--- src/rtl/bw_mult_pkg.sv ---
// Shared helpers for the pipelined Baugh-Wooley multiplier: partial-product row
// generation, constant-correction mask and the split of rows across pipeline stages.
package bw_mult_pkg;

    localparam int MAXW = 32;
    localparam int MAXP = 2 * MAXW;

    // First partial-product row handled by stage s. Rows are spread evenly so no
    // stage is empty and none holds more than ceil(width/stages) rows.
    function automatic int stage_first_row(input int s, input int width, input int stages);
        return (s * width) / stages;
    endfunction

    // Row `row` of the array, already shifted into its product columns.
    function automatic logic [MAXP-1:0] bw_pp_row(
        input logic [MAXW-1:0] x,
        input logic            y_bit,
        input int              row,
        input logic            tc,
        input int              width
    );
        logic [MAXP-1:0] v;
        v = '0;
        for (int j = 0; j < MAXW; j++) begin
            if (j < width) begin
                v[row + j] = (x[j] & y_bit) ^ (tc & ((row == width - 1) != (j == width - 1)));
            end
        end
        return v;
    endfunction

    function automatic logic [MAXP-1:0] bw_const_mask(input logic tc, input int width);
        logic [MAXP-1:0] v;
        v = '0;
        if (tc) begin
            v[width]         = 1'b1;
            v[2 * width - 1] = 1'b1;
        end
        return v;
    endfunction

endpackage

--- src/rtl/bw_csa_row.sv ---
// One carry-save row: folds a partial-product row into the running sum/carry pair.
module bw_csa_row #(
    parameter int N = 16
) (
    input  logic [N-1:0] i_sum,
    input  logic [N-1:0] i_carry,
    input  logic [N-1:0] i_pp,
    output logic [N-1:0] o_sum,
    output logic [N-1:0] o_carry
);

    assign o_sum = i_sum ^ i_carry ^ i_pp;

    // Carry out of the top column is discarded: the product is taken modulo 2^N.
    assign o_carry = {(i_sum[N-2:0] & i_carry[N-2:0])
                    | (i_sum[N-2:0] & i_pp[N-2:0])
                    | (i_carry[N-2:0] & i_pp[N-2:0]), 1'b0};

endmodule

--- src/rtl/bw_mult_pipe.sv ---
// Pipelined signed/unsigned Baugh-Wooley multiplier with valid/ready handshake.
// Every stage advances together; bubbles travel as invalid slices so latency is fixed.
module bw_mult_pipe
    import bw_mult_pkg::*;
#(
    parameter int WIDTH  = 8,
    parameter int STAGES = 4
) (
    input  logic               clk,
    input  logic               rst,
    input  logic               in_valid,
    output logic               in_ready,
    input  logic [WIDTH-1:0]   x,
    input  logic [WIDTH-1:0]   y,
    input  logic               tc_in,
    output logic               out_valid,
    input  logic               out_ready,
    output logic [2*WIDTH-1:0] p,
    output logic               tc_out
);

    localparam int PW = 2 * WIDTH;

    logic w_adv;

    assign w_adv    = ~out_valid | out_ready;
    assign in_ready = w_adv;

    for (genvar s = 0; s < STAGES; s++) begin : g_stg
        localparam int LO = stage_first_row(s, WIDTH, STAGES);
        localparam int HI = stage_first_row(s + 1, WIDTH, STAGES);

        logic [PW-1:0]     w_sum_in;
        logic [PW-1:0]     w_carry_in;
        logic [WIDTH-1:0]  w_x;
        logic [WIDTH-1:LO] w_y;
        logic              w_tc;
        logic              w_vld;
        logic [PW-1:0]     w_sum_out;
        logic [PW-1:0]     w_carry_out;

        if (s == 0) begin : g_src
            // Correction constants enter as the initial running sum.
            assign w_sum_in   = PW'(bw_const_mask(tc_in, WIDTH));
            assign w_carry_in = '0;
            assign w_x        = x;
            assign w_y        = y;
            assign w_tc       = tc_in;
            assign w_vld      = in_valid;
        end else begin : g_src
            assign w_sum_in   = g_stg[s-1].g_reg.r_sum;
            assign w_carry_in = g_stg[s-1].g_reg.r_carry;
            assign w_x        = g_stg[s-1].g_reg.r_x;
            assign w_y        = g_stg[s-1].g_reg.r_y;
            assign w_tc       = g_stg[s-1].g_reg.r_tc;
            assign w_vld      = g_stg[s-1].g_reg.r_vld;
        end

        for (genvar r = LO; r < HI; r++) begin : g_row
            logic [PW-1:0] w_sum_i;
            logic [PW-1:0] w_carry_i;
            logic [PW-1:0] w_pp;
            logic [PW-1:0] w_sum_o;
            logic [PW-1:0] w_carry_o;

            if (r == LO) begin : g_first
                assign w_sum_i   = w_sum_in;
                assign w_carry_i = w_carry_in;
            end else begin : g_next
                assign w_sum_i   = g_row[r-1].w_sum_o;
                assign w_carry_i = g_row[r-1].w_carry_o;
            end

            assign w_pp = PW'(bw_pp_row(MAXW'(w_x), w_y[r], r, w_tc, WIDTH));

            bw_csa_row #(
                .N(PW)
            ) u_csa (
                .i_sum   (w_sum_i),
                .i_carry (w_carry_i),
                .i_pp    (w_pp),
                .o_sum   (w_sum_o),
                .o_carry (w_carry_o)
            );
        end

        assign w_sum_out   = g_row[HI-1].w_sum_o;
        assign w_carry_out = g_row[HI-1].w_carry_o;

        if (s < STAGES - 1) begin : g_reg
            logic [PW-1:0]     r_sum;
            logic [PW-1:0]     r_carry;
            logic [WIDTH-1:0]  r_x;
            logic [WIDTH-1:HI] r_y;
            logic              r_tc;
            logic              r_vld;

            // Only the multiplier bits still to be consumed travel onward.
            always_ff @(posedge clk) begin
                if (rst) begin
                    r_sum   <= '0;
                    r_carry <= '0;
                    r_x     <= '0;
                    r_y     <= '0;
                    r_tc    <= 1'b0;
                    r_vld   <= 1'b0;
                end else if (w_adv) begin
                    r_sum   <= w_sum_out;
                    r_carry <= w_carry_out;
                    r_x     <= w_x;
                    r_y     <= w_y[WIDTH-1:HI];
                    r_tc    <= w_tc;
                    r_vld   <= w_vld;
                end
            end
        end else begin : g_out
            always_ff @(posedge clk) begin
                if (rst) begin
                    out_valid <= 1'b0;
                    p         <= '0;
                    tc_out    <= 1'b0;
                end else if (w_adv) begin
                    out_valid <= w_vld;
                    if (w_vld) begin
                        p      <= w_sum_out + w_carry_out;
                        tc_out <= w_tc;
                    end
                end
            end
        end
    end

endmodule

--- config.mk ---
export PLATFORM = asap7
export DESIGN_NAME = bw_mult_pipe
export DESIGN_NICKNAME = d
export VERILOG_FILES = /design/src/rtl/bw_mult_pkg.sv /design/src/rtl/bw_csa_row.sv /design/src/rtl/bw_mult_pipe.sv
export SDC_FILE = /design/constraint.sdc
export NUM_CORES = 1
export LEC_CHECK = 0
export BUFFER_PORTS_ARGS = -buffer_cell BUFx2_ASAP7_75t_R
export CAP_MARGIN = 20
export CORE_MARGIN = 1.5
export CORE_UTILIZATION = 63
export CORNER = TC
export DETAILED_ROUTE_END_ITERATION = 8
export PLACE_DENSITY = 0.83
export SYNTH_ARGS = -nofsm -noshare
export SYNTH_HDL_FRONTEND = slang
export SYNTH_HIERARCHICAL = 1
export SYNTH_MINIMUM_KEEP_SIZE = 0
export SYNTH_SLANG_ARGS = --single-unit
--- constraint.sdc ---
# times in ps, capacitances in fF
create_clock -name clk -period 580 [get_ports clk]
set_clock_uncertainty 15 [all_clocks]
set_input_delay 58 -clock clk [delete_from_list [all_inputs] [get_ports clk]]
set_output_delay 58 -clock clk [all_outputs]
set_load 3 [all_outputs]
==> results.yml, run 1 <==
run_status:
  status: "finished, final reports clean"
floorplanning:
  die_y_um: 18.44
  fp.dieW_um: 18.44
  rows: 56
  io_pins: 40
  core_um2: 232.7
  start_util: 0.6458
  die_area_um2: 340.2
grt:
  grt.overflow.total: 0
  grt_pass1_wl_mm: 3.644
  grtUsageTotal: 0.07652
  grt_pass1_vias: 8571
  busiest_layer: "M2"
  grt_use_m4: 0.01478
  grt_max_degree: 153
  use_m3: 0.1589
  m2_usage: 0.1800
clocking:
  clock_sinks: 156
  cts_root_buf: "BUFx4"
  cts_buffers: 17
  htreeDepth: 4
  clk_latency_ps: 85
  clk_path_buf_depth: 2
  cts_tree: "built"
  holdBufCountCts: 9
  cts_setup_buffers: 0
  clk_pin_slew_worst_paths_ps: 14
  cts-resized-gates: 0
place:
  post-place-ws_ps: 83.23
  globalplace.congestion: 0.5386
  dpl.hpwl_mm: 1.521
  placed_area_um2: 156.0
  io_buffers: 39
timing:
  fin_crit_ps: 496.6
  min_period_over_period: 0.8563
  worst-slew-pin-transition_ps: 307.9
  rsz0062_at_grt: "false"
  finalSetupViolations: 0
  finalHoldViolations: 0
  drv_slew: 0
  relSlewSlack: 0.03782
  tns_ps: 0
  fmax_ghz: 2.013
  whs_ps: 3.535
  fin_ws_ps: 83.35
hold_path:
  hold_path_class: "in -> reg"
synth:
  avgSynthCellArea_um2: 0.1181
  synth.cell_area_um2: 150.3
  yosysTopAreaCell: "DFFHQNx1"
  synth-async-reset-ratio: 0
  synth_cell_types: 35
  synth_seq_cells: 156
  synth-seq-area-share: 0.3027
  yosysTopAreaCellShare: 0.3027
  synthCells: 1272
  yosysWarnings: 40
  synth_area_leaders: "DFFHQNx1 (30%), FAx1 (16%), OA211x2 (12%)"
  synth-main-ff-cell: "DFFHQNx1"
pwr:
  p_leak_nw: 130.7
  power_switching_mw: 0.4295
  seq_power_share: 0.320
  peakVddDrop_mv: 4.314
  swShare: 0.3371
  power_density_nw_per_um2: 7876
  clkPwrFrac: 0.196
  power.share.combinational: 0.484
  intPower_mw: 0.8445
flow_run:
  maxCapViolCount: 0
drt:
  drt_wl_total_mm: 2.034
  drcViolationCount: 0
  firstDrtPassIters: 5
  viasPerCell: 5.956
  routedWlPerCell_um: 1.364
  dr_total_vias: 8881
  drtAntennaViolNets: 0
  drtIter0Drc: 292
critical_path:
  critical_path.startpoint_type: "flop"
  worstPathMaxFanout: 9
  crit_slowest_cell: "DFFHQNx1"
  critPathMaxStageDelay_ps: 95
  end_kind: "flop"
  required_ps: 633
  crit_arrival_ps: 550
  cp_cell_sequence: "NOR2x1 > FAx1 > INVx1 > FAx1 > INVx1 > XOR2x2 > OA211x2 > AO32x1 > OR3x1 > NAND2x1 > AND4x2"
  crit_type: "reg -> reg"
finish:
  finish.utilization: 0.6952
  fin_nets: 1513
  final_cell_area_um2: 161.8
  syn_to_final_growth_pct: 7.655
  drive_gt1_frac: 0.3241
  diodes: 0
worst max-delay path: cells and delay by family, from the launching register on:
family                   cells  cell delay (ps)
AO/OA/AOI/OAI                2               72
XOR/XNOR                     1               35
adder cells (fa/ha/maj)      2               89
buffers and inverters        2               39
flip-flops                   1               95
AND/OR/NAND/NOR              4              135
registers in the layout, indices dropped and copies added, names as in the netlist:
register	count
g_stg.g_reg.r_carry	48
g_stg.g_reg.r_sum	48
g_stg.g_reg.r_tc	3
g_stg.g_reg.r_vld	3
g_stg.g_reg.r_x	24
g_stg.g_reg.r_y	12
out_valid	1
p	16
tc_out	1
Yosys cell counts, types with 2 or more instances:
| cell type | number |
|---|---|
| OA21x2 | 14 |
| FAx1 | 121 |
| AND4x2 | 3 |
| NOR2x1 | 54 |
| XOR2x2 | 13 |
| XNOR2x1 | 16 |
| AO32x1 | 2 |
| INVx1 | 382 |
| AND3x1 | 10 |
| NAND2x1 | 49 |
| DFFHQNx1 | 156 |
| OR3x1 | 8 |
| XNOR2x2 | 25 |
| BUFx2 | 68 |
| OA211x2 | 155 |
| OR4x1 | 6 |
| AO21x1 | 9 |
| TIELOx1 | 9 |
| OR2x2 | 108 |
| MAJx2 | 9 |
| AND2x2 | 30 |
| AOI21x1 | 4 |
| OA31x2 | 2 |
| OAI21x1 | 4 |
| AOI211x1 | 3 |
| AO221x1 | 3 |
power groups by stage:
stage	sequential, mW	clock, mW	combinational, mW
3_3_place_gp	0.418	0	0.609
6_report	0.408	0.250	0.616
3_5_place_dp	0.418	0	0.616
2_1_floorplan	0.413	0	0.575
5_1_grt	0.410	0.262	0.651
4_1_cts	0.409	0.253	0.619
layout by cell type, fill, tap and decap left out, drive strengths merged, types with 41 or more instances in the layout:
cell / netlist / routed
NAND2: 49 / 49
INV: 382 / 384
OA211: 155 / 155
XNOR2: 41 / 41
DFFHQN: 156 / 156
NOR2: 54 / 54
OR2: 108 / 108
FA: 121 / 121
TIELO: 9 / 102
BUF: 68 / 80
layout make-up:
type | instances | area (um^2)
multi-input cells | 657 | 82.73
fillers | 1204 | 70.92
flip-flops and latches | 156 | 45.49
inverters | 382 | 16.77
repair buffers | 55 | 4.855
tie cells | 102 | 4.461
clock buffers | 25 | 4.039
well taps | 112 | 3.266
clock inverters | 2 | 0.1750
cell families after synthesis:
kind of cell | share of synthesized area
buffers and inverters | 0.1442
flip-flops | 0.3027
AND/OR/NAND/NOR | 0.1589
AO/OA/AOI/OAI | 0.1602
XOR/XNOR | 0.05918
other | 0.002620
adder cells (fa/ha/maj) | 0.1722
through the flow:
step                instances  total power, mW
floorplan                1365           0.9882
global placement         1452            1.026
detailed placement       1452            1.034
CTS                      1488            1.280
global route             1491            1.323
finish                   1491            1.274
worst paths after layout:
kind,start,endpoint,slack [ps],cells after the start
hold / removal,rst,p[4],4,3
setup reg to reg,g_stg[2].g_reg.r_y[6],p[11],83,11
setup / recovery,g_stg[2].g_reg.r_y[6],p[11],83,11
hold reg to reg,p[4],p[4],45,1
per-layer routing:
| metal | vias to the layer above | routed length [um] | part of all wire |
|---|---|---|---|
| M1 | 3621 | - | - |
| M2 | 4897 | 806 | 0.40 |
| M3 | 338 | 1048 | 0.52 |
| M4 | 25 | 146 | 0.072 |
| M5 | 0 | 33 | 0.016 |
| M6 | 0 | 0 | 0 |
| M7 | - | 0 | 0 |
Power figures use the tool's default switching activity.
==> run 2, diff against run 1 <==
Settings changed: CORE_UTILIZATION 63 to 40, PLACE_DENSITY 0.83 to default.
==> results.yml, run 2 (synthesis results as in run 1) <==
place:
  io_buffers: 39
  placed_area_um2: 157.0
  globalplace.congestion: 0.5365
  dpl.hpwl_mm: 1.569
  place_inst: 1482
critical_path:
  required_ps: 644
  r2r_cells: 12
  end_kind: "flop"
  rr_endpoint: "p[13]"
  reg2reg_from: "g_stg[2].g_reg.r_y[6]"
  critPathLaunch: "g_stg[2].g_reg.r_y[6]"
  crit_type: "reg -> reg"
  critical_path.startpoint_type: "flop"
  setup.worst_path.end: "p[13]"
  crit_arrival_ps: 545
  worstPathMaxFanout: 6
  rrSetupSlack_ps: 99
clocking:
  clk_latency_ps: 88
  cts_tree: "built"
  htreeDepth: 4
  cts-resized-gates: 0
  clk_path_buf_depth: 2
  clock_sinks: 156
  cts_root_buf: "BUFx4"
  clk_pin_slew_worst_paths_ps: 17
  cts_buffers: 17
timing:
  rsz0062_at_grt: "false"
  fmax_ghz: 2.081
  min_period_over_period: 0.8285
  fin_crit_ps: 480.5
  finalHoldViolations: 0
  tns_ps: 0
  drv_slew: 111
  finalSetupViolations: 0
  worst-slew-pin-transition_ps: 361.9
  whs_ps: 6.005
  relSlewSlack: -0.1311
finish:
  final_cell_area_um2: 163.0
  reg_top3: "g_stg.g_reg.r_carry: 48 flops, g_stg.g_reg.r_sum: 48 flops, g_stg.g_reg.r_x: 24 flops"
  fill_cells: 1948
  drive_gt1_frac: 0.3266
  diodes: 0
  finalNonFillerCells: 1526
  layout_common_cells: "INVx1 (380), DFFHQNx1 (156), OA211x2 (155)"
  fin_nets: 1513
  final_common_cell: "INVx1"
  syn_to_final_growth_pct: 8.499
grt:
  grt_pass1_wl_mm: 3.806
  grt_pass1_vias: 8403
  grtUsageTotal: 0.05496
  grt.overflow.total: 0
  grt_max_degree: 149
pwr:
  p_leak_nw: 130.6
  power_density_nw_per_um2: 8055
  fin_total_pwr_mw: 1.313
  peakVddDrop_mv: 2.661
flow_run:
  maxCapViolCount: 0
floorplanning:
  io_pins: 40
  start_util: 0.4055
  die_area_um2: 501.0
  fp.dieW_um: 22.38
  rows: 71
  core_um2: 370.6
  die_y_um: 22.38
drt:
  wl_m3_mm: 1.014
  firstDrtPassIters: 6
  drtAntennaViolNets: 0
  routedWlPerCell_um: 1.393
  viasPerCell: 5.701
  drt_wl_total_mm: 2.125
  route.m4.wl_um: 109
  m2Wirelength_um: 973
  drtIter0Drc: 255
  drcViolationCount: 0
  dr_total_vias: 8700
run_status:
  status: "complete, but fails checks"
  violations: "slew limit"
hold_path:
  hold_path_class: "in -> reg"
==> run 2: cell count changes in the layout (fill, tap and decap cells not counted), moves of 2 or more <==
| cell | delta |
|---|---|
| INVx3 | +5 |
| BUFx2 | -4 |
| BUFx3 | -2 |
| BUFx6f | +2 |
| INVx5 | +2 |
| INVx6 | +2 |
==> run 2: how the worst min path moves through the flow <==
stage                                 end  cells after the start  startpoint
floorplan                            p[4]                      1        p[4]
global placement                     p[4]                      1        p[4]
detailed placement                   p[4]                      1        p[4]
CTS                 g_stg[0].g_reg.r_x[6]                      3        x[6]
global route        g_stg[0].g_reg.r_y[7]                      3        y[7]
finish              g_stg[0].g_reg.r_y[7]                      3        y[7]
==> run 2: final cells by class <==
class	instances	area [um^2]	area share
tap	142	4.141	0.02540
inverter	382	16.77	0.1028
sequential	156	45.49	0.2790
clock buffer	21	4.243	0.02602
tie	102	4.461	0.02736
clock inverter	11	0.9769	0.005991
multi-input combinational	657	82.73	0.5074
timing repair buffer	55	4.243	0.02602
==> run 2: routing by layer <==
layer	vias to the layer above	part of all wire	GRT usage
M1	3625	-	-
M2	4814	0.46	0.1356
M3	242	0.48	0.1066
M4	19	0.051	0.01402
M5	0	0.013	0.01174
M6	0	0	0
M7	-	0	0
==> run 2: what timing repair did <==
item                                   in CTS  in global routing
setup buffers                               0                  0
hold buffers                               12                  0
endpoints found under the hold margin      12                  0
==> run 2: worst max-delay path, cell delays in order (launching register included) <==
cell and delay (ps):
DFFHQNx1 78, BUFx3 37, NOR2x1 16, FAx1 42, INVx1 19, FAx1 43, INVx1 27, XOR2x2 37
AND2x2 26, AND2x2 24, OA211x2 39, OR4x1 35, OA211x2 36
==> run 2: where the power goes <==
part | total (mW) | switching, mW | internal [mW]
Clock | 0.293 | 0.132 | 0.161
Combinational | 0.614 | 0.297 | 0.317
Sequential | 0.406 | 0.0181 | 0.388
Total | 1.31 | 0.448 | 0.866
==> run 2: stage by stage <==
| step | setup slack [ps] | utilization |
|---|---|---|
| floorplan | 122.9 | - |
| global placement | 106.3 | 0.4235 |
| detailed placement | 102.8 | 0.4235 |
| CTS | 95.93 | 0.4400 |
| global route | 81.36 | 0.4400 |
| finish | 99.48 | 0.4400 |
==> run 3, diff against run 2 <==
Settings changed: ABC_AREA from default to 1.
Clock period 580 ps to 487 ps, I/O delays scaled along.
==> results.yml, run 3 <==
finish:
  finalNonFillerCells: 1572
  fill_cells: 1976
  drive_gt1_frac: 0.2951
  reg_top3: "g_stg.g_reg.r_carry: 48 flops, g_stg.g_reg.r_sum: 48 flops, g_stg.g_reg.r_x: 24 flops"
  final_common_cell: "INVx1"
  diodes: 0
  multi_input_area_um2: 84.23
  syn_to_final_growth_pct: 11.75
  finish.utilization: 0.4539
  seq_area_um2: 45.49
  fin_nets: 1559
  layout_common_cells: "INVx1 (376), OA21x2 (223), DFFHQNx1 (156)"
drt:
  m2Wirelength_mm: 1.005
  route.m4.wl_um: 91
  viasPerCell: 5.589
  drt_wl_total_mm: 2.221
  firstDrtPassIters: 4
  routedWlPerCell_um: 1.413
  dr_total_vias: 8786
  drtAntennaViolNets: 0
  drcViolationCount: 0
  drtIter0Drc: 273
  wl_m3_mm: 1.071
synth:
  synth_most_common_cell: "INVx1"
  ys_top_cells_by_count: "INVx1 (377), OA21x2 (223), DFFHQNx1 (156)"
  yosysTopAreaCellShare: 0.3005
  synth-seq-area-share: 0.3005
  synthCells: 1285
  synth-async-reset-ratio: 0
  yosysTopAreaCell: "DFFHQNx1"
  synth_cell_types: 23
  synth_seq_cells: 156
  synth.cell_area_um2: 151.4
  synth-main-ff-cell: "DFFHQNx1"
  synth_area_leaders: "DFFHQNx1 (30%), FAx1 (16%), OA21x2 (15%)"
  yosysWarnings: 40
  avgSynthCellArea_um2: 0.1178
floorplanning:
  die_area_um2: 504.1
  rows: 71
  io_pins: 40
  start_util: 0.4062
  fp.dieW_um: 22.45
  die_y_um: 22.45
  core_um2: 372.7
pwr:
  intPower_mw: 0.9944
  power_switching_mw: 0.6382
  peakVddDrop_mv: 2.972
  clkPwrFrac: 0.221
  swShare: 0.3909
  power_density_nw_per_um2: 9652
  p_leak_nw: 135.5
  seq_power_share: 0.295
  power.share.combinational: 0.483
timing:
  fmax_ghz: 2.278
  finalHoldViolations: 0
  min_period_over_period: 0.9015
  fin_ws_ps: 47.99
  rsz0062_at_grt: "false"
  worst-slew-pin-transition_ps: 231.8
  relSlewSlack: 0.2757
  finalSetupViolations: 0
  drv_slew: 0
  tns_ps: 0
  whs_ps: 4.496
  fin_crit_ps: 439.0
critical_path:
  end_kind: "flop"
  rr_endpoint: "p[14]"
  r2r_cells: 15
  crit_arrival_ps: 496
  critPathMaxStageDelay_ps: 51
  reg2reg_from: "g_stg[2].g_reg.r_y[6]"
  rrSetupSlack_ps: 48
  worstPathMaxFanout: 9
  critical_path.startpoint_type: "flop"
  cp_cell_sequence: "BUFx3 > NOR2x1 > XOR2x2 > FAx1 > INVx1 > FAx1 > INVx1 > XNOR2x2 > NOR2x1 > NAND2x1 > INVx2 > AOI21x1 > NAND3x1 > NAND2x1 > AOI21x1"
  crit_slowest_cell: "DFFHQNx1"
  required_ps: 544
  crit_type: "reg -> reg"
place:
  globalplace.congestion: 0.5609
  place_inst: 1509
  post-place-ws_ps: 49.69
  dpl.hpwl_mm: 1.699
  io_buffers: 39
clocking:
  cts_tree: "built"
  cts_root_buf: "BUFx4"
  clock_sinks: 156
  cts_buffers: 17
  htreeDepth: 4
  clk_path_buf_depth: 2
  clk_latency_ps: 88
  clk_pin_slew_worst_paths_ps: 19
hold_path:
  worstHoldStart: "rst"
  hold_path_class: "in -> reg"
  min_delay_path_depth: 3
  hold_end: "out_valid"
run_status:
  status: "finished, final reports clean"
grt:
  grt_max_degree: 130
  grt_pass1_vias: 8667
  grt_pass1_wl_mm: 3.913
  grtUsageTotal: 0.05751
  grt.overflow.total: 0
flow_run:
  maxCapViolCount: 0
==> run 3: changes by cell type in the layout (fill, tap and decap cells not counted), sizes merged, moves of 9 or more <==
cell | before | now
BUF | 76 | 100
OA21 | 14 | 223
XOR2 | 13 | 49
OA211 | 155 | 13
MAJ | 9 | 0
NOR2 | 54 | 81
OR2 | 108 | 4
AO21 | 9 | 39
XNOR2 | 41 | 13
AOI21 | 4 | 56
AND2 | 30 | 14
CKINVDC | 0 | 10
AND3 | 10 | 0
==> run 3: power groups by stage <==
stage               clock network (mW)  registers [mW]  logic (mW)
global placement                     0           0.497       0.786
finish                           0.361           0.482       0.789
global route                     0.378           0.484       0.838
detailed placement                   0           0.497       0.792
CTS                              0.365           0.483       0.797
floorplan                            0           0.493       0.729
==> run 3: critical path, delay by kind of cell, from the launching register on <==
kind	cells	cell delay [ps]
simple gates	5	81
buf+inv	4	82
xor+xnor	2	82
flops	1	51
compound gates	2	29
fa+ha+maj	2	82
==> run 3: routing by layer <==
layer / track usage / part of all wire
M2: 0.1367 / 0.45
M3: 0.1131 / 0.48
M4: 0.01558 / 0.041
M5: 0.01487 / 0.024
M6: 0 / 0
M7: 0 / 0
==> run 3: how the worst max path moves through the flow <==
stage / to / slack (ps) / cells past startpoint / startpoint
global placement: p[14] / 53 / 15 / g_stg[2].g_reg.r_y[6]
global route: p[14] / 29 / 15 / g_stg[2].g_reg.r_y[6]
CTS: p[14] / 51 / 15 / g_stg[2].g_reg.r_y[6]
detailed placement: p[14] / 50 / 15 / g_stg[2].g_reg.r_y[6]
finish: p[14] / 48 / 15 / g_stg[2].g_reg.r_y[6]
floorplan: p[14] / 45 / 15 / g_stg[2].g_reg.r_y[6]
==> run 3: cell families (layout without fill, tap and decap cells) <==
group / Yosys count / count (layout) / share of synthesized area
AO/OA/AOI/OAI: 343 / 343 / 0.2361
flip-flops: 156 / 156 / 0.3005
adder cells (fa/ha/maj): 121 / 121 / 0.1632
buffers and inverters: 443 / 495 / 0.1404
AND/OR/NAND/NOR: 151 / 151 / 0.08987
XOR/XNOR: 62 / 62 / 0.06733
other: 9 / 102 / 0.002601
==> run 3: through the flow <==
step	total power, mW	instance area, um^2
after floorplan	1.221	155.4
after global placement	1.283	159.6
after detailed placement	1.289	159.6
after CTS	1.645	169.2
after global routing	1.701	169.2
final	1.633	169.2
==> run 3: what timing repair did <==
item	CTS	global route
hold buffers	31	0
setup buffers	0	0
endpoints found under the hold margin	16	0
resized for setup	0	0
==> run 3: final cells by class <==
| type | instances | share of cell area |
|---|---|---|
| tie | 102 | 0.02637 |
| sequential | 156 | 0.2689 |
| tap | 142 | 0.02448 |
| multi-input combinational | 677 | 0.4979 |
| timing repair buffer | 83 | 0.04034 |
| clock inverter | 15 | 0.02319 |
| clock buffer | 17 | 0.01991 |
| inverter | 380 | 0.09886 |
